===== src/rtl/row_normalizer_pkg.sv =====
// row_normalizer shared types: state encoding, operand widths and row typedefs.
// Fixed-point: numerators/denominator share one format; quotient has 7 frac bits.
package row_normalizer_pkg;

  localparam int DIV_INPUT_QT  = 16;
  localparam int OUTPUT_VEC_QT = 8;
  localparam int VEC_LEN_DEF   = 16;

  typedef enum logic [1:0] {
    IDLE,
    RUN,
    DONE
  } row_norm_state_t;

  typedef logic [VEC_LEN_DEF-1:0][DIV_INPUT_QT-1:0]  div_row_t;
  typedef logic [VEC_LEN_DEF-1:0][OUTPUT_VEC_QT-1:0] out_row_t;

endpackage


===== src/rtl/row_normalizer.sv =====
// Row normalizer: streams one row through the shared divider, collects quotients.
// Option ROW_NORM_ZERO_BYPASS_EN: zero denominator skips the divider (saturates).
module row_normalizer
  import row_normalizer_pkg::*;
#(
  parameter int VEC_LEN         = VEC_LEN_DEF,
  parameter int MAX_OUTSTANDING = 4
) (
  input  logic                                     clk,
  input  logic                                     rst,
  input  logic                                     vld_in,
  output logic                                     rdy_out,
  input  logic [VEC_LEN-1:0][DIV_INPUT_QT-1:0]     numerator_vec_in,
  input  logic [DIV_INPUT_QT-1:0]                  denominator_in,
  output logic                                     div_vld,
  input  logic                                     div_rdy,
  output logic [DIV_INPUT_QT-1:0]                  div_num,
  output logic [DIV_INPUT_QT-1:0]                  div_den,
  input  logic                                     div_quot_vld,
  output logic                                     div_quot_rdy,
  input  logic [OUTPUT_VEC_QT-1:0]                 div_quot,
  output logic                                     vld_out,
  input  logic                                     rdy_in,
  output logic [VEC_LEN-1:0][OUTPUT_VEC_QT-1:0]    row_out
);

  localparam int CW = $clog2(VEC_LEN + 1);
  localparam int OW = $clog2(MAX_OUTSTANDING + 1);
  localparam int IW = $clog2(VEC_LEN);

  row_norm_state_t state, state_nxt;

  logic [VEC_LEN-1:0][DIV_INPUT_QT-1:0]  row_q;
  logic [DIV_INPUT_QT-1:0]               den_q;
  logic [VEC_LEN-1:0][OUTPUT_VEC_QT-1:0] out_q;
  logic [CW-1:0]                         issue_idx;
  logic [CW-1:0]                         collect_idx;
  logic [OW-1:0]                         outstanding;

  logic issue_fire;
  logic collect_fire;
  logic accept;
  logic zero_byp;
  logic last_collect;

`ifdef ROW_NORM_ZERO_BYPASS_EN
  function automatic logic [OUTPUT_VEC_QT-1:0] sat(
    input logic [DIV_INPUT_QT-1:0] n
  );
    return n[DIV_INPUT_QT-1] ? {1'b1, {(OUTPUT_VEC_QT-1){1'b0}}}
                             : {1'b0, {(OUTPUT_VEC_QT-1){1'b1}}};
  endfunction

  assign zero_byp = (denominator_in == '0);
`else
  assign zero_byp = 1'b0;
`endif

  assign accept       = vld_in && rdy_out;
  assign issue_fire   = div_vld && div_rdy;
  assign collect_fire = div_quot_vld && div_quot_rdy;
  assign last_collect = collect_idx == CW'(VEC_LEN - 1);

  always_comb begin
    state_nxt    = state;
    rdy_out      = 1'b0;
    vld_out      = 1'b0;
    div_quot_rdy = 1'b0;
    div_vld      = 1'b0;
    unique case (state)
      IDLE: begin
        rdy_out = 1'b1;
        if (vld_in) state_nxt = zero_byp ? DONE : RUN;
      end
      RUN: begin
        div_quot_rdy = 1'b1;
        div_vld = (issue_idx < CW'(VEC_LEN)) &&
                  (outstanding < OW'(MAX_OUTSTANDING));
        if (collect_fire && last_collect) state_nxt = DONE;
      end
      DONE: begin
        vld_out = 1'b1;
        if (rdy_in) state_nxt = IDLE;
      end
      default: state_nxt = IDLE;
    endcase
  end

  // Operands zeroed when not issuing; issue_idx < VEC_LEN whenever div_vld.
  assign div_num = div_vld ? row_q[issue_idx[IW-1:0]] : '0;
  assign div_den = div_vld ? den_q : '0;
  assign row_out = out_q;

  always_ff @(posedge clk or negedge rst) begin
    if (!rst) begin
      state       <= IDLE;
      row_q       <= '0;
      den_q       <= '0;
      out_q       <= '0;
      issue_idx   <= '0;
      collect_idx <= '0;
      outstanding <= '0;
    end else begin
      state <= state_nxt;
      if (accept) begin
        row_q       <= numerator_vec_in;
        den_q       <= denominator_in;
        issue_idx   <= '0;
        collect_idx <= '0;
        outstanding <= '0;
`ifdef ROW_NORM_ZERO_BYPASS_EN
        if (zero_byp) begin
          for (int i = 0; i < VEC_LEN; i++)
            out_q[i] <= sat(numerator_vec_in[i]);
        end
`endif
      end
      if (issue_fire) issue_idx <= issue_idx + CW'(1);
      if (collect_fire) begin
        out_q[collect_idx[IW-1:0]] <= div_quot;
        collect_idx <= collect_idx + CW'(1);
      end
      if (issue_fire && !collect_fire)
        outstanding <= outstanding + OW'(1);
      else if (!issue_fire && collect_fire)
        outstanding <= outstanding - OW'(1);
    end
  end

endmodule


===== config.mk =====
export PLATFORM = ihp-sg13g2
export DESIGN_NAME = row_normalizer
export DESIGN_NICKNAME = d
export VERILOG_FILES = /design/src/rtl/row_normalizer_pkg.sv /design/src/rtl/row_normalizer.sv
export SDC_FILE = /design/constraint.sdc
export NUM_CORES = 1
export LEC_CHECK = 0
export ABC_CLOCK_PERIOD_IN_PS = 2040
export BUFFER_PORTS_ARGS = -buffer_cell sg13g2_buf_2
export CORE_ASPECT_RATIO = 1.4
export CORE_MARGIN = 35
export CORE_UTILIZATION = 50
export DETAILED_ROUTE_END_ITERATION = 10
export PLACE_DENSITY_LB_ADDON = 0.3
export SYNTH_ARGS = -nofsm -noshare
export SYNTH_HDL_FRONTEND = slang
export SYNTH_SLANG_ARGS = --single-unit

===== constraint.sdc =====
create_clock -name clk -period 2.04 [get_ports clk]
set_input_delay 0.204 -clock clk [delete_from_list [all_inputs] [get_ports clk]]
set_output_delay 0.204 -clock clk [all_outputs]
set_load 0.01 [all_outputs]

===== ihp-sg13g2_excerpts/config.mk =====
# From ihp-sg13g2/config.mk (excerpt)
# The design's config.mk overrides what is set with ?=.
export DONT_USE_CELLS += \
sg13g2_lgcp_1 \
sg13g2_sighold \
sg13g2_slgcp_1 \
sg13g2_dfrbp_2
export CORE_MARGIN ?= 17.5
export PLACE_DENSITY ?= 0.65
export MIN_ROUTING_LAYER    ?= Metal2
export MAX_ROUTING_LAYER    ?= Metal5

===== ihp-sg13g2_excerpts/tech.lef =====
# From ihp-sg13g2/lef/sg13g2_tech.lef (excerpt)
LAYER Metal1
  TYPE ROUTING ;
  DIRECTION HORIZONTAL ;
  PITCH 0.42 ;
  WIDTH 0.16 ;
END Metal1
LAYER Metal2
  TYPE ROUTING ;
  DIRECTION VERTICAL ;
  PITCH 0.48 ;
  WIDTH 0.20 ;
END Metal2
LAYER Metal3
  TYPE ROUTING ;
  DIRECTION HORIZONTAL ;
  PITCH 0.42 ;
  WIDTH 0.20 ;
END Metal3
LAYER Metal4
  TYPE ROUTING ;
  DIRECTION VERTICAL ;
  PITCH 0.48 ;
  WIDTH 0.20 ;
END Metal4
LAYER Metal5
  TYPE ROUTING ;
  DIRECTION HORIZONTAL ;
  PITCH 0.42 ;
  WIDTH 0.20 ;
END Metal5
# From ihp-sg13g2/lef/sg13g2_stdcell.lef (excerpt)
SITE CoreSite
  CLASS CORE ;
  SIZE 0.48 BY 3.78 ;
END CoreSite

===== ihp-sg13g2_excerpts/setRC.tcl =====
# From ihp-sg13g2/setRC.tcl (excerpt)
# Resistance in kohm and capacitance in pF, per um of wire. Final timing uses extracted values instead.
set_layer_rc -layer Metal2 -resistance 2.53519E-03 -capacitance 1.69121E-04
set_layer_rc -layer Metal3 -resistance 1.54329E-03 -capacitance 1.82832E-04
set_layer_rc -layer Metal4 -resistance 6.31424E-04 -capacitance 1.66454E-04
set_layer_rc -layer Metal5 -resistance 6.84051E-04 -capacitance 8.57431E-05
set_wire_rc -signal -resistance 2.07259E-03 -capacitance 1.73072E-04
set_wire_rc -clock -resistance 2.48603E-03 -capacitance 1.44812E-04

===== ihp-sg13g2_excerpts/cells.lib =====
/* An excerpt, not the whole library; the values are those that the flow read. Cells: for some kinds
   of gate, the type with the most instances after synthesis of the first run. Some cells of the
   worst setup path after synthesis of the first run are included. Delay tables are given for some
   arcs of that path. Everything else is left out. */
/* ihp-sg13g2/lib/sg13g2_stdcell_typ_1p20V_25C.lib */
library (sg13g2_stdcell_typ_1p20V_25C) {
  delay_model : table_lookup;
  capacitive_load_unit (1,pf);
  leakage_power_unit : "1pW";
  time_unit : "1ns";
  voltage_unit : "1V";
  nom_temperature : 25;
  nom_voltage : 1.2;
  operating_conditions (sg13g2_stdcell_typ_1p20V_25C) {
    process : 1;
    temperature : 25;
    voltage : 1.2;
  }
  lu_table_template (TIMING_DELAY_7x7ds1) {
    variable_1 : input_net_transition;
    variable_2 : total_output_net_capacitance;
  }
  cell (sg13g2_and2_1) {
    area : 9.072;
    pin (X) {
      direction : "output";
      function : "(A*B)";
      timing () {
        related_pin : "B";
        timing_sense : positive_unate;
        timing_type : combinational;
        cell_fall (TIMING_DELAY_7x7ds1) {
          index_1 ("0.0186, 0.0966, 0.174, 0.3294, 0.6408, 1.263, 2.5074");
          index_2 ("0.001, 0.0234, 0.039, 0.0648, 0.108, 0.18, 0.3");
          values ( \
            "0.0614448, 0.117965, 0.153018, 0.210706, 0.306659, 0.466508, 0.732921", \
            "0.0973659, 0.155017, 0.190214, 0.247848, 0.344, 0.503835, 0.770086", \
            "0.120862, 0.179861, 0.215178, 0.272913, 0.36892, 0.528953, 0.795142", \
            "0.154212, 0.216689, 0.252002, 0.309939, 0.406068, 0.566132, 0.832455", \
            "0.199945, 0.269128, 0.304506, 0.362277, 0.458214, 0.618285, 0.88465", \
            "0.256306, 0.336777, 0.373573, 0.431159, 0.526749, 0.68673, 0.952606", \
            "0.325908, 0.424188, 0.463893, 0.524454, 0.62005, 0.77953, 1.04597" \
          );
        }
      }
    }
    pin (A) {
      direction : "input";
      capacitance : 0.00254256;
    }
    pin (B) {
      direction : "input";
      capacitance : 0.00253612;
    }
  }
  cell (sg13g2_buf_2) {
    area : 9.072;
    cell_leakage_power : 181.545;
    pin (X) {
      direction : "output";
      function : "A";
    }
    pin (A) {
      direction : "input";
      capacitance : 0.00261926;
    }
  }
  cell (sg13g2_dfrbpq_1) {
    area : 48.9888;
    cell_leakage_power : 510.516;
    pin (Q) {
      direction : "output";
      function : "IQ";
    }
    pin (CLK) {
      direction : "input";
      capacitance : 0.00276968;
    }
    pin (D) {
      direction : "input";
      capacitance : 0.00141962;
    }
    pin (RESET_B) {
      direction : "input";
      capacitance : 0.00508666;
    }
    ff (IQ,IQN) {
      clear : "RESET_B'";
      clocked_on : "CLK";
      next_state : "D";
    }
  }
  cell (sg13g2_mux2_1) {
    area : 18.144;
    cell_leakage_power : 246.339;
    pin (X) {
      direction : "output";
      function : "(!S*A0)+(S*A1)";
    }
    pin (A0) {
      direction : "input";
      capacitance : 0.00278055;
    }
    pin (A1) {
      direction : "input";
      capacitance : 0.00288461;
    }
    pin (S) {
      direction : "input";
      capacitance : 0.00505031;
    }
  }
  cell (sg13g2_mux4_1) {
    area : 38.1024;
    pin (X) {
      direction : "output";
      function : "(A0*(!S0*!S1))+(A1*(S0*!S1))+(A2*(!S0*S1))+(A3*(S0*S1))";
      timing () {
        related_pin : "A3";
        timing_sense : positive_unate;
        timing_type : combinational;
        cell_fall (TIMING_DELAY_7x7ds1) {
          index_1 ("0.0186, 0.0966, 0.174, 0.3294, 0.6408, 1.263, 2.5074");
          index_2 ("0.001, 0.0234, 0.039, 0.0648, 0.108, 0.18, 0.3");
          values ( \
            "0.171646, 0.252591, 0.292632, 0.35304, 0.450289, 0.609899, 0.875172", \
            "0.202228, 0.283032, 0.323331, 0.383775, 0.480932, 0.640871, 0.905893", \
            "0.227146, 0.308496, 0.348614, 0.409296, 0.506531, 0.666243, 0.931639", \
            "0.267934, 0.351823, 0.392339, 0.453465, 0.551104, 0.710953, 0.976282", \
            "0.329568, 0.418673, 0.460433, 0.522594, 0.620875, 0.781179, 1.04643", \
            "0.412592, 0.512076, 0.556659, 0.621203, 0.719968, 0.880527, 1.14614", \
            "0.519973, 0.63789, 0.687234, 0.755539, 0.857572, 1.0203, 1.2863" \
          );
        }
      }
    }
    pin (A0) {
      direction : "input";
      capacitance : 0.0027824;
    }
    pin (A1) {
      direction : "input";
      capacitance : 0.00275974;
    }
    pin (A2) {
      direction : "input";
      capacitance : 0.00278105;
    }
    pin (A3) {
      direction : "input";
      capacitance : 0.00284281;
    }
    pin (S0) {
      direction : "input";
      capacitance : 0.00824878;
    }
    pin (S1) {
      direction : "input";
      capacitance : 0.00501805;
    }
  }
  cell (sg13g2_nor2_1) {
    area : 7.2576;
    cell_leakage_power : 82.9235;
    pin (Y) {
      direction : "output";
      function : "!(A+B)";
    }
    pin (A) {
      direction : "input";
      capacitance : 0.00304068;
    }
    pin (B) {
      direction : "input";
      capacitance : 0.00291906;
    }
  }
  cell (sg13g2_o21ai_1) {
    area : 9.072;
    cell_leakage_power : 126.64;
    pin (Y) {
      direction : "output";
      function : "!((A1+A2)*B1)";
    }
    pin (A1) {
      direction : "input";
      capacitance : 0.00337155;
    }
    pin (A2) {
      direction : "input";
      capacitance : 0.0033406;
    }
    pin (B1) {
      direction : "input";
      capacitance : 0.00320963;
    }
  }
}

# After elaboration in Yosys (flattened, before gate mapping)
# Index checks and enable logic that the tools add are counted.
# Widths: inputs -> output; s select.
[totals] regBits=415 mem_bits_ro=0 output_inout_bits=164 ram_bits=0 n_memories=0 latch_bits=0
[op_classes] eq_ne=6 n_div=0 n_lt_le_gt_ge=5 bitwise_logic=0 mux=21 shifts=0 n_reduce_logical=15 n_addsub=4 mul=0
[op_table] op="$bwmux 128" count=1
[op_table] op="$bmux 16 s4" count=1
[op_table] op="$mux 16" count=3
[op_table] op="$demux 8 s4" count=1
[op_table] op="$mux 5" count=3
[op_table] op="$add 5x1->5 const B" count=2
[op_table] op="$lt 4x5->1 const B" count=2
[op_table] op="$mux 3" count=3
[op_table] op="$logic_and 1x1->1" count=8
[op_table] op="$mux 8" count=1
[op_table] op="$mux 2" count=3
[op_table] op="$ne 2x2->1 const B" count=3
[op_table] op="$pmux 2 s3" count=1
[op_table] op="$eq 5x4->1 const B" count=1
[op_table] op="$lt 5x5->1 const B" count=1
[op_table] op="$ge 4x1->1 const B" count=1
[op_table] op="$mux 1" count=4
[op_table] op="$reduce_bool 2->1" count=2
[op_table] op="$add 3x1->3 const B" count=1
[op_table] op="$lt 3x3->1 const B" count=1
[op_table] op="$reduce_and 3->1" count=1
[op_table] op="$reduce_bool 3->1" count=1
[op_table] op="$sub 3x1->3 const B" count=1
[op_table] op="$eq 2x1->1 const B" count=1
[op_table] op="other kinds (3)" count=4

# Longest topological paths before layout
# Gate-level depths: netlist of the first run.
[logic_depth] ltp_word=8 mapped_depth=7

# Worst setup path before layout of the first run
# No wires, ideal clock.
[synth_timing] path_kind="reg2out" start="reg issue_idx[0]" end="out div_num[14]" path_stages_with_launch=7 path_slack_ns=0.813 arrival_ns=1.023 n_path_buf=3 cell_sequence="dfrbpq_1 -> buf_2 -> buf_8 -> buf_4 -> mux4_1 -> mux4_1 -> and2_1"
[synth_via] elab_chain_cells=4 word_cells_on_any_way=6
[synth_rtl] item="start, declared" line_no="row_normalizer.sv:36" source="logic [CW-1:0] issue_idx;"
[synth_rtl] item="start signal, assigned" line_no="row_normalizer.sv:118" source="if (issue_fire) issue_idx <= issue_idx + CW'(1);"
[synth_rtl] item="$lt 5x5->1" line_no="row_normalizer.sv:77" source="div_vld = (issue_idx < CW'(VEC_LEN)) &&"
[synth_rtl] item="$logic_and 1x1->1" line_no="row_normalizer.sv:77"
[synth_rtl] item="$mux 1" line_no="row_normalizer.sv:70" source="unique case (state)"
[synth_rtl] item="$mux 16 (*)" line_no="row_normalizer.sv:90" source="assign div_num = div_vld ? row_q[issue_idx[IW-1:0]] : '0;"
[synth_rtl] item="end, declared" line_no="row_normalizer.sv:17" source="output logic [DIV_INPUT_QT-1:0] div_num,"
# Every way passes the cells marked *; elsewhere a longest branch is shown, timed or not. The select of a mux whose other input is x is not followed.

# Final worst setup path of the first run
[layout_timing] start="reg issue_idx[3]" end="out div_num[15]"
# Same word-level chain as after synthesis.

# Cells and area after synthesis of the first run, for the excerpt's cell types
[synth_cells_by_type] cell="mux2_1" count=420 total_area_um2=7620.5
[synth_cells_by_type] cell="dfrbpq_1" count=415 total_area_um2=20330.4
[synth_cells_by_type] cell="mux4_1" count=65 total_area_um2=2476.7
[synth_cells_by_type] cell="buf_2" count=48 total_area_um2=435.5
[synth_cells_by_type] cell="o21ai_1" count=39 total_area_um2=353.8
[synth_cells_by_type] cell="nor2_1" count=21 total_area_um2=152.4
[synth_cells_by_type] cell="and2_1" count=19 total_area_um2=172.4
[synth_cells_by_type] cell="types not in the excerpt (22)" count=142 total_area_um2=1386.2
[synth_cells_by_type] cell="total" count=1169 total_area_um2=32927.7

# Slew, load and delay along the worst setup path after synthesis of the first run
# No wires, ideal clock.
[synth_path_start] path_kind="reg2out" launch_clk_at_ns=0.0000
[synth_arcs] cell="dfrbpq_1" pins="CLK to Q" edge_in_out="rise to rise" input_slew_ns=0.0000 fanout=1 load_cap_pF=0.0027 cell_delay_ns=0.1522 t_out_ns=0.1522
[synth_arcs] cell="buf_2" pins="A to X" edge_in_out="rise to rise" input_slew_ns=0.0235 fanout=3 load_cap_pF=0.0152 cell_delay_ns=0.0802 t_out_ns=0.2324
[synth_arcs] cell="buf_8" pins="A to X" edge_in_out="rise to rise" input_slew_ns=0.0428 fanout=10 load_cap_pF=0.0794 cell_delay_ns=0.0984 t_out_ns=0.3309
[synth_arcs] cell="buf_4" pins="A to X" edge_in_out="rise to rise" input_slew_ns=0.0531 fanout=10 load_cap_pF=0.0983 cell_delay_ns=0.1688 t_out_ns=0.4996
[synth_arcs] cell="mux4_1" pins="S0 to X" edge_in_out="rise to fall" input_slew_ns=0.1119 fanout=1 load_cap_pF=0.0028 cell_delay_ns=0.2459 t_out_ns=0.7455
[synth_arcs] cell="mux4_1" pins="A3 to X" edge_in_out="fall to fall" input_slew_ns=0.0384 fanout=1 load_cap_pF=0.0025 cell_delay_ns=0.1848 t_out_ns=0.9303
[synth_arcs] cell="and2_1" pins="B to X" edge_in_out="fall to fall" input_slew_ns=0.0371 fanout=1 load_cap_pF=0.0100 cell_delay_ns=0.0928 t_out_ns=1.0231
[synth_capture] arrival_ns=1.0231 required_time_ns=1.8360 path_slack_ns=0.8129

==> results_dict.tcl, run 1 <==
set metrics [dict create \
    place_hpwl_um 69200 \
    p_switching_w 0.007597 \
    rsz0062_at_grt "no" \
    stdcell_area_um2 40790 \
    tightest_slew_ns 0.3632 \
    synthFlopType "dfrbpq_1" \
    synth-xor-area-share_pct 0.1322 \
    layout-area-overhead-vs-synth_pct 23.86 \
    cts_buffers 61 \
    grt.overflow.total 0 \
    p_leak_nw 1841 \
    cp-end-kind "output port" \
    layout_common_cells "buf_2, mux2_1, dfrbpq_1, buf_1" \
    synthMuxAreaShare_pct 30.66 \
    routed_via_density 6.388 \
    drtAntennaViolNets 0 \
    power_frac_comb_pct 26.8 \
    post_cts_resized 0 \
    layout_min_cycle_time_ns 1.892 \
    relSlewSlack_pct 85.51 \
    yosysSeqAreaShare_pct 61.74 \
    initial_core_util_pct 50.94 \
    drtPass1Iterations 4 \
    antenna_found_initial 0 \
    synth_comb_area_leader "multiplexers" \
    finalCritPeriodShare_pct 92.73 \
    critPathArrivalTime_ns 1.69 \
    drt_iter0_markers 442 \
    io_pins 450 \
    clkLatencyLatePin_ns 0.29 \
    route.detailed.drc 0 \
    critPathMaxFanout 8 \
    final_common_cell "buf_2" \
    clk_pin_slew_worst_paths_ns 0.03 \
    cts_setup_buffers 0 \
    dr_total_vias 11563 \
    metal3_length_um 44410 \
    dieArea_um2 107200 \
    slew_viol_final 0 \
    ir_drop_mv 10.98 \
    synth_area_leader_cell "dfrbpq_1" \
    intPower_w 0.02623 \
    ys_warn_count 1 \
    n_tap_cell 0 \
    hold_class "in2reg" \
    place_ws_ns 0.4207 \
    finalWeightedCongestion 0.6191 \
    ctsLongestPathBuffers 3 \
    maxCapViolCount 0 \
    avgRoutedWirePerCell_um 45.84 \
    cp.required_ns 1.84 \
    drive_above_1_share_pct 30.06 \
    fin_worst_skew_ns 0.005462 \
    ys_types 29 \
    fanout_violations 0 \
    utilization_pct 63.09 \
    synth_compound_area_share_pct 1.813 \
    syn_area_um2 32930 \
    die_w_um 286.9 \
    rows 79 \
    core-area_um2 64650 \
    clkPwrFrac_pct 20.6 \
    metal4_length_um 828 \
    synth_area_leaders "dfrbpq_1, mux2_1, mux4_1" \
    drt_wl_total_um 82970 \
    root_buffer "buf_16" \
    cts_tree "done" \
    place_area_um2 37830 \
    grt_first_pass_wirelength_um 113500 \
    synth_fp_nets 1455 \
    seqPwrFrac_pct 52.5 \
    syn-instance-count 1169 \
    htreeDepth 3 \
    outcome "completed" \
    clock.fmax_mhz 528.6 \
    grt_usage_pct 9.822 \
    die-height_um 373.6 \
    setup_ws_ns 0.1482 \
    nNetsFinal 2093 \
    grt_max_degree 9 \
    port_buffers 449 \
    cp-start-kind "register" \
    synth.avg_cell_area_um2 28.17 \
    crit_type "reg2out" \
    synthSimpleGateAreaFrac_pct 2.568 \
    synth_top_area_share_pct 61.74 \
    report.final.setup_viol 0 \
    cts.sinks 415 \
    swShare_pct 22.46 \
    wl_metal2_um 37740 \
    synth-seq-cells 415 \
    hold_viol 0 \
    diodes 0 \
    power_density_nw_per_um2 829.4 \
    grt_pass1_vias 12981 \
    final.setup.tns_ns 0 \
    postCtsHoldBufs 0 \
]
## power groups by stage
stage          clock network [W]  logic [W]  registers [W]
6_report                 0.00697    0.00908         0.0178
5_1_grt                  0.00727    0.00976         0.0180
4_1_cts                  0.00701    0.00918         0.0178
3_5_place_dp                   0    0.00913         0.0178
3_3_place_gp                   0    0.00902         0.0178
2_1_floorplan                  0    0.00579         0.0174
## layout make-up
class | count | area, um^2
multi-input combinational | 647 | 11580
timing repair buffer | 675 | 5875
clock buffer | 65 | 2948
inverter | 7 | 43.55
fill | 2921 | 23860
sequential | 415 | 20330
clock inverter | 1 | 5.443
## layer usage
layer   share of wire (%)  track usage (%)  vias up
Metal1                  -                -     5949
Metal2                 45            20.62     5497
Metal3                 54            18.65      117
Metal4                1.0           0.1074        0
Metal5                  0                0        -
## critical path: stages, from the launching register on
cell and delay, ns:
dfrbpq_1 0.35, buf_2 0.19, buf_4 0.15, buf_1 0.22
buf_1 0.15, nand2b_1 0.07, o21ai_1 0.05, a21oi_1 0.10
buf_2 0.12
## cells in the mapped netlist, types with 2 or more instances
master	n
buf_4	15
nand2b_1	19
nor3_2	2
nand3_1	8
nand2_1	10
xnor2_1	2
nor3_1	6
buf_2	48
mux4_1	65
nor2_1	21
and2_1	19
nand4_1	2
a21oi_1	17
inv_1	6
nor4_1	3
dfrbpq_1	415
nor2b_1	2
or2_1	2
mux2_1	420
a21o_1	5
buf_1	34
buf_8	3
o21ai_1	39
## flip-flops by register name, indices dropped and copies added (netlist names)
register     flops
den_q           16
state            2
collect_idx      5
issue_idx        5
outstanding      3
row_q          256
row_out        128
## final timing paths
check,from,end,slack (ns),cells past startpoint
max,issue_idx[3]$_DFFE_PN0P_,div_num[15],0.15,8
min,numerator_vec_in[245],row_q[245]$_DFFE_PN0P_,0.11,2
max reg2reg,state[0]$_DFFE_PN0P_,row_q[133]$_DFFE_PN0P_,0.49,6
min reg2reg,collect_idx[4]$_DFFE_PN0P_,collect_idx[4]$_DFFE_PN0P_,0.31,2
max in group asynchronous,rst,row_q[241]$_DFFE_PN0P_,1.08,5
min in group asynchronous,rst,row_q[141]$_DFFE_PN0P_,0.31,2
## cell families after synthesis
group / count (synthesis)
XOR/XNOR: 3
multiplexers: 485
AO/OA/AOI/OAI: 63
buffers and inverters: 107
AND/OR/NAND/NOR: 96
flip-flops: 415
## stage by stage
stage	instances	hold WS, ns	total power, W
global placement	1744	0.2904	0.02680
global route	1810	0.06036	0.03507
floorplan	1169	0.2730	0.02323
finish	1810	0.1070	0.03383
detailed placement	1744	0.3012	0.02698
CTS	1810	0.06174	0.03397
(Power assumes the default switching activity.)
==> run 2, diff against run 1 <==
Settings changed: ABC_CLOCK_PERIOD_IN_PS 2040 to 1950.
Clock period 2.04 ns to 1.95 ns, I/O delays scaled along.
==> run 2 against run 1 <==
Compared with the run above:
- combinational power grew 4.0%
- global-route usage up 0.14 points
- clock skew fell by 0.00061 ns
- die area unchanged
- sequential cell count stayed put
- count of clock-buffer cells in the layout unchanged
- non-clock buffer count is 4 lower
- design area grew 0.12%
- setup slack improved by 0.013 ns
- largest power group unchanged
- highest routed layer unchanged
==> results_dict.tcl, run 2 (synthesis gave the netlist of run 1 again) <==
set metrics [dict create \
    top_register "row_q" \
    root_buffer "buf_16" \
    finalWeightedCongestion 0.6211 \
    critPathBufInv 3 \
    clk_pin_slew_worst_paths_ns 0.03 \
    cp-start-kind "register" \
    slowest_delay_ns 0.28 \
    dr_total_vias 11532 \
    nNetsFinal 2089 \
    diodes 0 \
    grt_first_pass_wirelength_um 114900 \
    place_hpwl_um 69530 \
    layout-area-overhead-vs-synth_pct 24.01 \
    dieArea_um2 107200 \
    power_frac_comb_pct 26.6 \
    setup_ws_ns 0.1614 \
    place_area_um2 37870 \
    relSlewSlack_pct 86.81 \
    hold_viol 0 \
    fanout_violations 0 \
    p_switching_w 0.007995 \
    critPathMaxFanout 8 \
    initial_core_util_pct 50.94 \
    fin_worst_skew_ns 0.004848 \
    cp-end-kind "output port" \
    power_density_nw_per_um2 868.9 \
    finalCritPeriodShare_pct 91.72 \
    avgRoutedWirePerCell_um 46.35 \
    io_pins 450 \
    cts.sinks 415 \
    core-area_um2 64650 \
    layout_min_cycle_time_ns 1.789 \
    crit_type "reg2out" \
    drt_iter0_markers 518 \
    maxCapViolCount 0 \
    crit_chain "buf_4 > buf_4 > mux4_1 > o21ai_1 > a21oi_1 > buf_2" \
    layout_common_cells "buf_2, mux2_1, dfrbpq_1, buf_1" \
    grt.overflow.total 0 \
    final.setup.tns_ns 0 \
    grt_pass1_vias 12899 \
    final_common_cell "buf_2" \
    clkLatencyLatePin_ns 0.29 \
    swShare_pct 22.53 \
    clock.fmax_mhz 559.1 \
    seqPwrFrac_pct 52.8 \
    grt_max_degree 9 \
    cts_tree "done" \
    die-height_um 373.6 \
    hold_class "in2reg" \
    ctsLongestPathBuffers 3 \
    cp.required_ns 1.75 \
    report.final.setup_viol 0 \
    port_buffers 449 \
    htreeDepth 3 \
    slew_viol_final 0 \
    largest_reg_flops 256 \
    grt_usage_pct 9.963 \
    path_delay_family "buffers and inverters" \
    intPower_w 0.02749 \
    cts_buffers 61 \
    routed_via_density 6.385 \
    drt_wl_total_um 83700 \
    drtAntennaViolNets 0 \
    n_tap_cell 0 \
    critPathArrivalTime_ns 1.59 \
    place_ws_ns 0.2924 \
    clkPwrFrac_pct 20.6 \
    route.detailed.drc 0 \
    antenna_found_initial 1 \
    rows 79 \
    crit_top_cell "buf_4" \
    worst_path_max_delay_cell "dfrbpq_2" \
    drive_above_1_share_pct 30.62 \
    drtPass1Iterations 4 \
    ir_drop_mv 11.80 \
    stdcell_area_um2 40830 \
    die_w_um 286.9 \
    outcome "completed" \
    rsz0062_at_grt "no" \
    postCtsHoldBufs 0 \
    p_leak_nw 1853 \
    tightest_slew_ns 0.3308 \
]
run 2: cell count changes in the layout (fill, tap and decap cells not counted), sizes merged:
cell  change
buf       -4
run 2: what timing repair did:
item,4_1_cts,5_1_grt
resized for setup,1,4
endpoints found under the setup margin,8,13
setup buffers,0,0
run 2: power groups by stage:
stage                     registers, W  logic, W  clock network, W
after global placement          0.0188   0.00935                 0
after CTS                       0.0187   0.00952           0.00734
after floorplan                 0.0182   0.00606                 0
after global routing            0.0190    0.0101           0.00761
final                           0.0187   0.00944           0.00732
after detailed placement        0.0188   0.00948                 0
run 2: area by class of cell:
type                            instances  area (um^2)
Clock buffer                           65         2948
Clock inverter                          1        5.443
Fill cell                            2833        23810
Inverter                                7        43.55
Multi-Input combinational cell        647        11590
Sequential cell                       415        20330
Timing Repair Buffer                  671         5911
run 2: path summary, 6_finish.rpt:
path / from / to / slack [ns] / cells past startpoint
setup / recovery: issue_idx[0]$_DFFE_PN0P_ / div_num[3] / 0.16 / 6
setup reg to reg: state[0]$_DFFE_PN0P_ / row_q[157]$_DFFE_PN0P_ / 0.38 / 7
hold / removal: denominator_in[14] / den_q[14]$_DFFE_PN0P_ / 0.1 / 2
hold reg to reg: row_out[40]$_DFFE_PN0P_ / row_out[40]$_DFFE_PN0P_ / 0.31 / 1
max in group asynchronous: rst / row_q[196]$_DFFE_PN0P_ / 1.00 / 4
min in group asynchronous: rst / row_q[180]$_DFFE_PN0P_ / 0.27 / 1
run 2: per-layer routing:
layer   vias up  global-route usage (%)  routed length [um]
Metal5        -                       0                   0
Metal2     5475                   21.40               38700
Metal4        0                 0.01194                 579
Metal1     5956                       -                   -
Metal3      101                   18.61               44420
run 2: stage by stage:
step,instances,power [W],hold slack [ns],util (%)
after floorplan,1169,0.02430,0.2730,-
after global placement,1739,0.02811,0.2937,58.56
after detailed placement,1740,0.02826,0.2980,58.58
after CTS,1806,0.03560,0.04763,63.15
after global routing,1806,0.03678,0.04492,63.17
final,1806,0.03548,0.09752,63.17
